**src/rtl/vram_arbiter.sv**
```systemverilog
// Framebuffer RAM arbiter: display reads first, then the clear engine, then queued pixel writes.
// Define VBLANK_ONLY_WR_EN to restrict clear and FIFO writes to vertical blanking.
module vram_arbiter #(
  parameter int AW         = 17,
  parameter int DW         = 12,
  parameter int DEPTH      = 76800,
  parameter int FIFO_DEPTH = 4
) (
  input  logic          clk,
  input  logic          rst,
  input  logic          disp_req_i,
  input  logic [AW-1:0] disp_addr_i,
  output logic [DW-1:0] disp_data_o,
  output logic          disp_valid_o,
  input  logic          wr_valid_i,
  output logic          wr_ready_o,
  input  logic [AW-1:0] wr_addr_i,
  input  logic [DW-1:0] wr_data_i,
  input  logic          clr_start_i,
  input  logic [DW-1:0] clr_color_i,
  output logic          clr_busy_o,
  input  logic          vblank_i,
  output logic          mem_en_o,
  output logic          mem_we_o,
  output logic [AW-1:0] mem_addr_o,
  output logic [DW-1:0] mem_wdata_o,
  input  logic [DW-1:0] mem_rdata_i
);

  localparam int PW = $clog2(FIFO_DEPTH);
  localparam logic [AW-1:0] CLR_LAST = AW'(DEPTH - 1);

  typedef enum logic [0:0] {
    ST_IDLE  = 1'b0,
    ST_CLEAR = 1'b1
  } state_e;

  typedef enum logic [1:0] {
    GNT_NONE = 2'd0,
    GNT_DISP = 2'd1,
    GNT_CLR  = 2'd2,
    GNT_FIFO = 2'd3
  } grant_e;

  state_e        state_q, state_d;
  logic [AW-1:0] clr_addr_q, clr_addr_d;
  logic [DW-1:0] clr_color_q, clr_color_d;
  logic          clr_busy_q, clr_busy_d;

  logic [AW-1:0] fifo_addr_q [FIFO_DEPTH];
  logic [DW-1:0] fifo_data_q [FIFO_DEPTH];
  logic [PW:0]   wptr_q, wptr_d;
  logic [PW:0]   rptr_q, rptr_d;

  logic          mem_en_q, mem_en_d;
  logic          mem_we_q, mem_we_d;
  logic [AW-1:0] mem_addr_q, mem_addr_d;
  logic [DW-1:0] mem_wdata_q, mem_wdata_d;
  logic [1:0]    disp_vld_q;

  grant_e        grant_s;
  logic          bg_ok_s;
  logic          fifo_empty_s;
  logic          fifo_full_s;
  logic          push_s;
  logic          pop_s;

`ifdef VBLANK_ONLY_WR_EN
  assign bg_ok_s = vblank_i;
`else
  logic unused_vblank_s;
  assign unused_vblank_s = vblank_i;
  assign bg_ok_s         = 1'b1;
`endif

  assign fifo_empty_s = (wptr_q == rptr_q);
  assign fifo_full_s  = (wptr_q[PW] != rptr_q[PW]) && (wptr_q[PW-1:0] == rptr_q[PW-1:0]);
  assign push_s       = wr_valid_i && !fifo_full_s;
  assign pop_s        = (grant_s == GNT_FIFO);

  // Fixed-priority grant; the FIFO is held off for the start cycle too, so
  // writes queued before a clear always land after it.
  always_comb begin
    grant_s = GNT_NONE;
    if (disp_req_i) begin
      grant_s = GNT_DISP;
    end else if ((state_q == ST_CLEAR) && bg_ok_s) begin
      grant_s = GNT_CLR;
    end else if ((state_q == ST_IDLE) && !clr_start_i && !fifo_empty_s && bg_ok_s) begin
      grant_s = GNT_FIFO;
    end else begin
      grant_s = GNT_NONE;
    end
  end

  // Clear FSM next state
  always_comb begin
    state_d     = state_q;
    clr_addr_d  = clr_addr_q;
    clr_color_d = clr_color_q;
    case (state_q)
      ST_IDLE: begin
        if (clr_start_i) begin
          state_d     = ST_CLEAR;
          clr_addr_d  = {AW{1'b0}};
          clr_color_d = clr_color_i;
        end else begin
          state_d = ST_IDLE;
        end
      end
      ST_CLEAR: begin
        if (grant_s == GNT_CLR) begin
          if (clr_addr_q == CLR_LAST) begin
            state_d    = ST_IDLE;
            clr_addr_d = {AW{1'b0}};
          end else begin
            clr_addr_d = clr_addr_q + AW'(1);
          end
        end else begin
          state_d = ST_CLEAR;
        end
      end
      default: begin
        state_d    = ST_IDLE;
        clr_addr_d = {AW{1'b0}};
      end
    endcase
    // busy lags the state by one cycle so it stays up through the final clear write
    clr_busy_d = (state_q == ST_CLEAR) || ((state_q == ST_IDLE) && clr_start_i);
  end

  // FIFO pointer update
  always_comb begin
    wptr_d = wptr_q;
    rptr_d = rptr_q;
    if (push_s) begin
      wptr_d = wptr_q + {{PW{1'b0}}, 1'b1};
    end else begin
      wptr_d = wptr_q;
    end
    if (pop_s) begin
      rptr_d = rptr_q + {{PW{1'b0}}, 1'b1};
    end else begin
      rptr_d = rptr_q;
    end
  end

  // RAM command for next cycle
  always_comb begin
    mem_en_d    = 1'b0;
    mem_we_d    = 1'b0;
    mem_addr_d  = mem_addr_q;
    mem_wdata_d = mem_wdata_q;
    case (grant_s)
      GNT_DISP: begin
        mem_en_d   = 1'b1;
        mem_addr_d = disp_addr_i;
      end
      GNT_CLR: begin
        mem_en_d    = 1'b1;
        mem_we_d    = 1'b1;
        mem_addr_d  = clr_addr_q;
        mem_wdata_d = clr_color_q;
      end
      GNT_FIFO: begin
        mem_en_d    = 1'b1;
        mem_we_d    = 1'b1;
        mem_addr_d  = fifo_addr_q[rptr_q[PW-1:0]];
        mem_wdata_d = fifo_data_q[rptr_q[PW-1:0]];
      end
      default: begin
        mem_en_d = 1'b0;
        mem_we_d = 1'b0;
      end
    endcase
  end

  // Control and pipeline registers
  always_ff @(posedge clk or posedge rst) begin
    if (rst) begin
      state_q     <= ST_IDLE;
      clr_addr_q  <= {AW{1'b0}};
      clr_color_q <= {DW{1'b0}};
      clr_busy_q  <= 1'b0;
      wptr_q      <= {(PW+1){1'b0}};
      rptr_q      <= {(PW+1){1'b0}};
      mem_en_q    <= 1'b0;
      mem_we_q    <= 1'b0;
      mem_addr_q  <= {AW{1'b0}};
      mem_wdata_q <= {DW{1'b0}};
      disp_vld_q  <= 2'b00;
    end else begin
      state_q     <= state_d;
      clr_addr_q  <= clr_addr_d;
      clr_color_q <= clr_color_d;
      clr_busy_q  <= clr_busy_d;
      wptr_q      <= wptr_d;
      rptr_q      <= rptr_d;
      mem_en_q    <= mem_en_d;
      mem_we_q    <= mem_we_d;
      mem_addr_q  <= mem_addr_d;
      mem_wdata_q <= mem_wdata_d;
      disp_vld_q  <= {disp_vld_q[0], disp_req_i};
    end
  end

  // Write FIFO storage
  always_ff @(posedge clk or posedge rst) begin
    if (rst) begin
      for (int i = 0; i < FIFO_DEPTH; i++) begin
        fifo_addr_q[i] <= {AW{1'b0}};
        fifo_data_q[i] <= {DW{1'b0}};
      end
    end else if (push_s) begin
      fifo_addr_q[wptr_q[PW-1:0]] <= wr_addr_i;
      fifo_data_q[wptr_q[PW-1:0]] <= wr_data_i;
    end
  end

  // RAM output is itself registered; gating keeps disp_data at zero outside valid beats
  assign disp_data_o  = disp_vld_q[1] ? mem_rdata_i : {DW{1'b0}};
  assign disp_valid_o = disp_vld_q[1];
  assign wr_ready_o   = !fifo_full_s;
  assign clr_busy_o   = clr_busy_q;
  assign mem_en_o     = mem_en_q;
  assign mem_we_o     = mem_we_q;
  assign mem_addr_o   = mem_addr_q;
  assign mem_wdata_o  = mem_wdata_q;

endmodule
```
**config.mk**
```make
export PLATFORM = asap7
export DESIGN_NAME = vram_arbiter
export DESIGN_NICKNAME = d
export VERILOG_FILES = /design/src/rtl/vram_arbiter.sv
export SDC_FILE = /design/constraint.sdc
export NUM_CORES = 1
export LEC_CHECK = 0
export BUFFER_PORTS_ARGS = -buffer_cell BUFx4_ASAP7_75t_R
export CORE_MARGIN = 1
export CORE_UTILIZATION = 35
export CORNER = TC
export CTS_CLUSTER_SIZE = 28
export DETAILED_ROUTE_END_ITERATION = 12
export PLACE_DENSITY = 0.52
export SLEW_MARGIN = 20
export SYNTH_ARGS = -nofsm -noshare
export SYNTH_HDL_FRONTEND = slang
export SYNTH_SLANG_ARGS = --single-unit
```
**constraint.sdc**
```tcl
# times in ps, capacitances in fF
create_clock -name clk -period 670 [get_ports clk]
set_input_delay 134 -clock clk [delete_from_list [all_inputs] [get_ports clk]]
set_output_delay 134 -clock clk [all_outputs]
set_load 10 [all_outputs]
```
==> flow_metrics.tcl, run 1 <==
set metrics [dict create \
    post_cts_resized 0 \
    drive_gt1_frac 0.3496 \
    cts_tree "built" \
    arrival_ps 311 \
    crit_slowest_cell "DFFASRHQNx1" \
    slew_violations 0 \
    gr-total-overflow 0 \
    critPathTopFamily "flip-flops" \
    yosys_most_used_dff "DFFASRHQNx1" \
    fp-row-count 73 \
    seqCellArea_um2 70.51 \
    critical_path_buf_inv_count 2 \
    htree_levels 4 \
    status "complete, no violations" \
    required_ps 536 \
    grt_setup_unrepaired "false" \
    core_region_area_um2 391.7 \
    ys_warn_count 1 \
    routedWlPerCell_um 2.225 \
    crit_path_cell_trace "XNOR2x2 > AND3x1 > INVx1 > BUFx4" \
    drt_first_pass_iters 4 \
    totalWireLength_um 3068 \
    clkPwrFrac 0.194 \
    dr_wl_m3_um 1347 \
    synthTopCellsByArea "DFFASRHQNx1 (51%), NAND2x1 (12%), OA21x2 (11%)" \
    via_per_inst 6.811 \
    final_cell_mix "NAND2x1 (195), DFFASRHQNx1 (186), TIEHIx1 (186)" \
    cts_setup_buffers 0 \
    seqPwrFrac 0.417 \
    p_leak_nw 112.6 \
    start_util 0.3539 \
    cellPowerDensity_nw_per_um2 8353 \
    async_flop_share 1.000 \
    multiInputGateArea_um2 57.71 \
    vias 9393 \
    p_comb_frac 0.389 \
    io_buffers 120 \
    gp_congestion 0.5432 \
    grt_pass1_wl_um 4696 \
    critPathKind "reg2out" \
    fillers 2010 \
    grt_util_all_layers 0.07810 \
    start_kind "flop" \
    die_area_um2 479.6 \
    worst_setup_path_end_kind "output port" \
    hpwl_um 1957 \
    clock.fmax_mhz 2247 \
    ioPinCount 122 \
    clk_latency_ps 88 \
    intPower_uw 913.8 \
    tns_ps 0 \
    clock_sinks 186 \
    final_nets 1297 \
    root_buffer "BUFx4" \
    grt_max_degree 106 \
    cap_viol_max_count 0 \
    clock_path_buffers 2 \
    max_slew_margin 0.3386 \
    hold_violations 0 \
    slowest_delay_ps 104 \
    die_h_um 21.90 \
    worstHoldPathType "reg2reg" \
    synth-seq-cells 186 \
    route.detailed.drc 0 \
    fin_crit_ps 445.0 \
    finalHoldWorstSlack_ps 47.95 \
    swShare 0.3362 \
    antenna_cells 0 \
    wl_m2_um 1400 \
    netlist.area_leader.share 0.5087 \
    synth-seq-area-share 0.5087 \
    finalCritPeriodShare 0.6642 \
    clock_skew_ps 6.055 \
    clkTransAtPathRegs_ps 17 \
    p_switching_uw 462.9 \
    syn_area_per_cell_um2 0.1464 \
    grt_pass1_vias 8330 \
    syn_area_um2 138.6 \
    postRouteAntennaNets 0 \
    setup_violations 0 \
    layout_commonest_cell "NAND2x1" \
    tightestPinTransition_ps 211.7 \
    area_growth_syn_to_layout_pct 18.91 \
    finish.utilization 0.4208 \
    synth_top_cell_by_area "DFFASRHQNx1" \
    cts-buffers-inserted 17 \
    synthCells 947 \
    dr.first_iter.drc_count 204 \
    critPathMaxFanout 11 \
    hold_buffers 0 \
    die_width_um 21.90 \
    irDropWorstVdd_v 0.002117 \
    synth_cell_types 33 \
    wl_m4_um 239 \
]
[registers in the layout (all words and copies together), names as in the netlist]
signal and count:
mem_addr_o 17, fifo_data_q 48, clr_color_q 12, mem_en_o 1
disp_vld_q 2, mem_we_o 1, clr_addr_q 17, clr_busy_o 1
mem_wdata_o 12, state_q 1, wptr_q 3, fifo_addr_q 68
rptr_q 3
[power by group through the flow]
stage | combinational (mW) | clock [mW] | sequential [mW]
after floorplan | 0.477 | 0 | 0.573
after global placement | 0.533 | 0 | 0.582
after detailed placement | 0.535 | 0 | 0.582
after CTS | 0.538 | 0.273 | 0.575
after global routing | 0.563 | 0.284 | 0.582
final | 0.535 | 0.267 | 0.574
[per-stage QoR]
stage	std cells	total power, mW	setup WS (ps)	instance area, um^2
after floorplan	1132	1.050	27.50	146.7
after global placement	1348	1.115	272.3	159.6
after detailed placement	1348	1.117	271.7	159.6
after CTS	1379	1.386	217.7	164.8
after global routing	1379	1.429	209.6	164.8
final	1379	1.377	225.0	164.8
[routing by layer]
layer / track usage / vias to the layer above / share of wire
M1: - / 3507 / -
M5: 0.02216 / 0 / 0.026
M4: 0.02132 / 82 / 0.078
M6: 0 / 0 / 0
M2: 0.2069 / 5391 / 0.46
M7: 0 / - / 0
M3: 0.1369 / 413 / 0.44
[cell type report]
| cell class | instances | area share |
|---|---|---|
| flip-flops and latches | 186 | 0.4278 |
| multi-input cells | 576 | 0.3501 |
| repair buffers | 135 | 0.08297 |
| tie cells | 186 | 0.04936 |
| inverters | 119 | 0.03220 |
| clock buffers | 27 | 0.02990 |
| well taps | 146 | 0.02583 |
| clock inverters | 4 | 0.001858 |
[synth_stat cells (all sizes together) (4+ instances only)]
| cell type | n |
|---|---|
| NAND2 | 195 |
| DFFASRHQN | 186 |
| OA21 | 149 |
| INV | 119 |
| BUF | 65 |
| OA211 | 50 |
| OR4 | 24 |
| AO21 | 23 |
| OR2 | 20 |
| AND2 | 18 |
| AO32 | 17 |
| OAI21 | 14 |
| OR3 | 14 |
| AND3 | 13 |
| AO222 | 12 |
| NOR2 | 7 |
| XNOR2 | 6 |
| OR5 | 4 |
| XOR2 | 4 |
[worst paths after layout]
path,endpoint,cells after the start,slack [ps],startpoint
max reg2reg,fifo_addr_q[51],6,276,rptr_q[0]
max,wr_ready_o,4,225,rptr_q[0]
min reg2reg,disp_vld_q[1],1,48,disp_vld_q[0]
min,disp_vld_q[1],1,48,disp_vld_q[0]
min in group asynchronous,clr_color_q[6],2,63,rst
max in group asynchronous,state_q,3,424,rst
[worst reg2reg max path, stage delays in order, from the launching register on]
cell and delay [ps]:
DFFASRHQNx1 104, XNOR2x2 57, AO31x2 30, OR3x1 31, BUFx3 78, NAND2x1 47
OA21x2 27
[logic make-up (layout without fill, tap and decap cells)]
| kind of cell | count (synthesis) | count (layout) | synth area share |
|---|---|---|---|
| AND/OR/NAND/NOR | 296 | 296 | 0.1912 |
| AO/OA/AOI/OAI | 270 | 270 | 0.2134 |
| flip-flops | 186 | 186 | 0.5087 |
| buffers and inverters | 184 | 285 | 0.07468 |
| XOR/XNOR | 10 | 10 | 0.01168 |
| other | 1 | 186 | 0.0003156 |
(Power assumes the default switching activity.)
==> run 2: changes to the inputs <==
PLACE_DENSITY = 0.54   (was 0.52)
clock period = 395 ps   (was 670 ps; I/O delays follow)
==> run 2 against run 1 <==
Effect of this change: global-route usage fell by 0.12 points; count of clock-buffer cells in the layout fell by 3; first-iteration DRC count rose by 26%; final area rose by 0.62%; worst setup slack got worse by 210 ps; clock skew rose by 0.61 ps; sequential share of layout area fell by 0.26 points; non-clock buffer count rose by 8; die area did not move; register-to-register slack got worse by 260 ps; wire length fell by 1.6%; critical path depth rose by 1.
==> flow_metrics.tcl, run 2 (synthesized netlist as in run 1, its figures left out) <==
set metrics [dict create \
    max_slew_margin 0.07987 \
    clkTransAtPathRegs_ps 18 \
    cts-buffers-inserted 17 \
    status "complete, no violations" \
    ioPinCount 122 \
    arrival_ps 462 \
    area_growth_syn_to_layout_pct 19.65 \
    clk_latency_ps 89 \
    tns_ps 0 \
    critPathMaxFanout 105 \
    clock_path_buffers 2 \
    hold_violations 0 \
    layout_commonest_cell "NAND2x1" \
    fp-row-count 73 \
    postRouteAntennaNets 0 \
    gp_congestion 0.5443 \
    grt_pass1_wl_um 4635 \
    largest-register "fifo_addr_q" \
    start_kind "flop" \
    irDropWorstVdd_v 0.003497 \
    final_nets 1305 \
    htree_levels 4 \
    clock_sinks 186 \
    cap_viol_max_count 0 \
    slew_violations 0 \
    finalCritPeriodShare 0.9669 \
    fillers 2015 \
    required_ps 475 \
    post-place-ws_ps 73.11 \
    largest_reg_flops 68 \
    drt_first_pass_iters 3 \
    drive_gt1_frac 0.3543 \
    routedWlPerCell_um 2.174 \
    grt_pass1_vias 8435 \
    hpwl_um 1953 \
    cellPowerDensity_nw_per_um2 14130 \
    final_cell_mix "NAND2x1 (195), DFFASRHQNx1 (186), TIEHIx1 (186)" \
    via_per_inst 6.793 \
    vias 9428 \
    io_buffers 120 \
    tightestPinTransition_ps 294.4 \
    crit_start "rptr_q[1]" \
    start_util 0.3539 \
    place_area_um2 160.5 \
    setup_violations 0 \
    antenna_cells 0 \
    critPathKind "reg2reg" \
    gr-total-overflow 0 \
    core_region_area_um2 391.7 \
    route.detailed.drc 0 \
    fin_area_um2 165.8 \
    reg2reg_from "rptr_q[1]" \
    clock_skew_ps 6.669 \
    die_width_um 21.90 \
    worst_setup_path_end_kind "flop" \
    grt_util_all_layers 0.07694 \
    crit_path_cell_trace "BUFx10 > OA211x2 > OR4x1 > AO32x1 > OA21x2" \
    cts_tree "built" \
    totalWireLength_um 3018 \
    setup_slack_ps 13.09 \
    fin_total_pwr_mw 2.343 \
    dr.first_iter.drc_count 257 \
    p_leak_nw 114.6 \
    grt_max_degree 106 \
    finish.utilization 0.4234 \
    die_h_um 21.90 \
    fin_crit_ps 381.9 \
    crit_slowest_cell "DFFASRHQNx1" \
    critical_path_buf_inv_count 1 \
    worstHoldPathType "in2async" \
    slowest_delay_ps 73 \
    critPathTopFamily "compound AO/OA/AOI/OAI gates" \
    reg_top3 "fifo_addr_q: 68 flops, fifo_data_q: 48 flops" \
    clock.fmax_mhz 2618 \
    root_buffer "BUFx4" \
    grt_setup_unrepaired "false" \
    die_area_um2 479.6 \
]
-- run 2: cell types whose count changed in the layout (fill, tap and decap cells not counted), sizes merged --
cell | before | now
INV | 123 | 127
BUF | 162 | 167
-- run 2: where the power goes --
group	leakage [nW]	switching, mW	total [mW]	internal [mW]
sequential	34.4	0.157	0.972	0.814
combinational	72.7	0.431	0.915	0.484
clock	7.55	0.209	0.456	0.247
-- run 2: repair_timing --
| action | CTS | global route |
|---|---|---|
| hold buffers | 0 | 1 |
| gates resized for setup | 0 | 0 |
| endpoints found under the hold margin | 0 | 1 |
| setup buffers | 0 | 0 |
-- run 2: final timing paths --
path                             endpoint  slack [ps]  depth (start not counted)
max in group asynchronous  fifo_addr_q[2]         262                          3
setup / recovery           mem_addr_o[10]          13                          5
hold / removal             mem_addr_o[13]           8                          2
hold reg to reg             disp_vld_q[1]          47                          1
min in group clk           clr_color_q[5]          20                          2
setup reg to reg           mem_addr_o[10]          13                          5
-- run 2: final cells by class --
type / instances / area, um^2 / area share
Sequential cell: 186 / 70.51 / 0.4251
Tap cell: 146 / 4.257 / 0.02567
Clock inverter: 8 / 0.6561 / 0.003956
Multi-Input combinational cell: 576 / 57.71 / 0.3480
Timing Repair Buffer: 143 / 14.65 / 0.08835
Inverter: 119 / 5.322 / 0.03209
Tie cell: 186 / 8.136 / 0.04906
Clock buffer: 24 / 4.607 / 0.02778
-- run 2: worst reg2reg max path, stage by stage (launching register included) --
cell         delay, ps
DFFASRHQNx1         73
BUFx10              42
OA211x2            162
OR4x1               45
AO32x1              34
OA21x2              18
-- run 2: routing by layer --
metal	vias to the layer above	global-route usage	wire, um
M1	3524	-	-
M2	5426	0.1926	1347
M3	400	0.1437	1366
M4	78	0.02205	228
M5	0	0.02115	76
M6	0	0	0
M7	-	0	0
-- run 2: metrics by stage --
step                      hold WS, ps  std cells
after floorplan                 46.63       1132
after global routing           0.5345       1388
after detailed placement        47.27       1355
final                           7.667       1388
after CTS                       2.097       1387
after global placement          47.47       1355
==> run 3: changes to the inputs <==
PLACE_DENSITY = 0.52   (was 0.54)
clock period = 463 ps   (was 395 ps; I/O delays follow)
==> run 3 against run 2 <==
Effect of this change: non-clock buffer count is 5 lower; worst hold slack gained 14 ps; worst setup slack better by 77 ps; via count decreased by 0.16%; critical path depth fell by 1; highest routed layer unchanged.
==> flow_metrics.tcl, run 3 (synthesized netlist as in run 1, its figures left out) <==
set metrics [dict create \
    status "complete, no violations" \
    area_growth_syn_to_layout_pct 19.34 \
    postRouteAntennaNets 0 \
    seqCellArea_um2 70.51 \
    clock_skew_ps 7.123 \
    reg2reg_from "state_q" \
    cap_viol_max_count 0 \
    max_slew_margin 0.3557 \
    hp-start "disp_req_i" \
    vias 9413 \
    cts_tree "built" \
    grt_pass1_wl_um 4675 \
    htree_levels 4 \
    setup_violations 0 \
    r2r_slack_ps 102 \
    routedWlPerCell_um 2.206 \
    fillers 2017 \
    critPathKind "reg2out" \
    clock_sinks 186 \
    core_region_area_um2 391.7 \
    clk_latency_ps 88 \
    arrival_ps 280 \
    p_leak_nw 113.7 \
    slew_violations 0 \
    largest-register "fifo_addr_q" \
    clock.fmax_mhz 2685 \
    grt_setup_unrepaired "false" \
    drive_gt1_frac 0.3517 \
    io_buffers 120 \
    ioPinCount 122 \
    fin_total_pwr_mw 2.001 \
    totalWireLength_um 3051 \
    clock_path_buffers 2 \
    tightestPinTransition_ps 206.2 \
    reg2reg_to "mem_wdata_o[6]" \
    holdPathEnd "disp_vld_q[0]" \
    cts_setup_buffers 0 \
    start_kind "flop" \
    die_width_um 21.90 \
    final_nets 1300 \
    via_per_inst 6.806 \
    gr-total-overflow 0 \
    cellPowerDensity_nw_per_um2 12100 \
    hold_violations 0 \
    final_cell_mix "NAND2x1 (195), DFFASRHQNx1 (186), TIEHIx1 (186)" \
    reg_top3 "fifo_addr_q: 68 flops, fifo_data_q: 48 flops" \
    post_cts_resized 0 \
    irDropWorstVdd_v 0.002709 \
    hpwl_um 1962 \
    whs_path_depth 1 \
    tns_ps 0 \
    fp-row-count 73 \
    worstHoldPathType "in2reg" \
    fin_crit_ps 372.4 \
    start_util 0.3539 \
    cts-buffers-inserted 17 \
    die_h_um 21.90 \
    multiInputGateArea_um2 57.71 \
    required_ps 370 \
    rr_worst_depth 5 \
    antenna_cells 0 \
    die_area_um2 479.6 \
    gp_congestion 0.5290 \
    largest_reg_flops 68 \
    critPathMaxFanout 4 \
    finalCritPeriodShare 0.8043 \
    dr.first_iter.drc_count 198 \
    layout_commonest_cell "NAND2x1" \
    clkTransAtPathRegs_ps 19 \
    grt_max_degree 84 \
    hold_buffers 0 \
    grt_util_all_layers 0.07765 \
    worst_setup_path_end_kind "output port" \
    route.detailed.drc 0 \
    root_buffer "BUFx4" \
    drt_first_pass_iters 3 \
    grt_pass1_vias 8195 \
]
## run 3: cell types whose count changed in the layout (fill, tap and decap cells not counted), sizes merged
cell,previous run,this run
INV,127,126
BUF,167,163
## run 3: routing by layer
layer	global-route usage	wire, um	up-vias	share of wire
M1	-	-	3513	-
M2	0.2032	1376	5409	0.45
M3	0.1380	1349	422	0.44
M4	0.02294	247	69	0.081
M5	0.02048	78	0	0.026
M6	0	0	0	0
M7	0	0	-	0
## run 3: cell type report
class	instances	share of cell area
tie	186	0.04918
sequential	186	0.4262
clock buffer	25	0.02873
inverter	119	0.03217
clock inverter	7	0.003790
timing repair buffer	138	0.08532
multi-input combinational	576	0.3488
tap	146	0.02574
## run 3: worst max path at each step
stage,start,end,slack [ps],cells past startpoint
final,rptr_q[1],wr_ready_o,91,4
after global routing,rptr_q[1],wr_ready_o,79,4
after CTS,wptr_q[0],wr_ready_o,86,4
after detailed placement,state_q,mem_wdata_o[5],110,5
after global placement,state_q,mem_wdata_o[0],111,5
after floorplan,rst,clr_addr_q[0],125,1
## run 3: stage by stage
step	utilization	setup slack, ps	cells	hold WS [ps]	cell area (um^2)
3_3_place_gp	0.4086	111.4	1351	47.38	160.0
2_1_floorplan	-	124.6	1132	46.63	146.7
6_report	0.4224	90.59	1383	21.49	165.4
5_1_grt	0.4224	78.84	1383	15.35	165.4
4_1_cts	0.4224	86.17	1383	15.83	165.4
3_5_place_dp	0.4086	110.1	1351	47.31	160.0
## run 3: worst max-delay path: stages, from the launching register on
cell and delay (ps):
DFFASRHQNx1 79, XNOR2x1 37, AND3x1 30, INVx1 9, BUFx4 35
## run 3: power breakdown
group	switching [mW]	total [mW]	internal [mW]
Combinational	0.369	0.778	0.409
Clock	0.178	0.394	0.216
Sequential	0.134	0.829	0.695
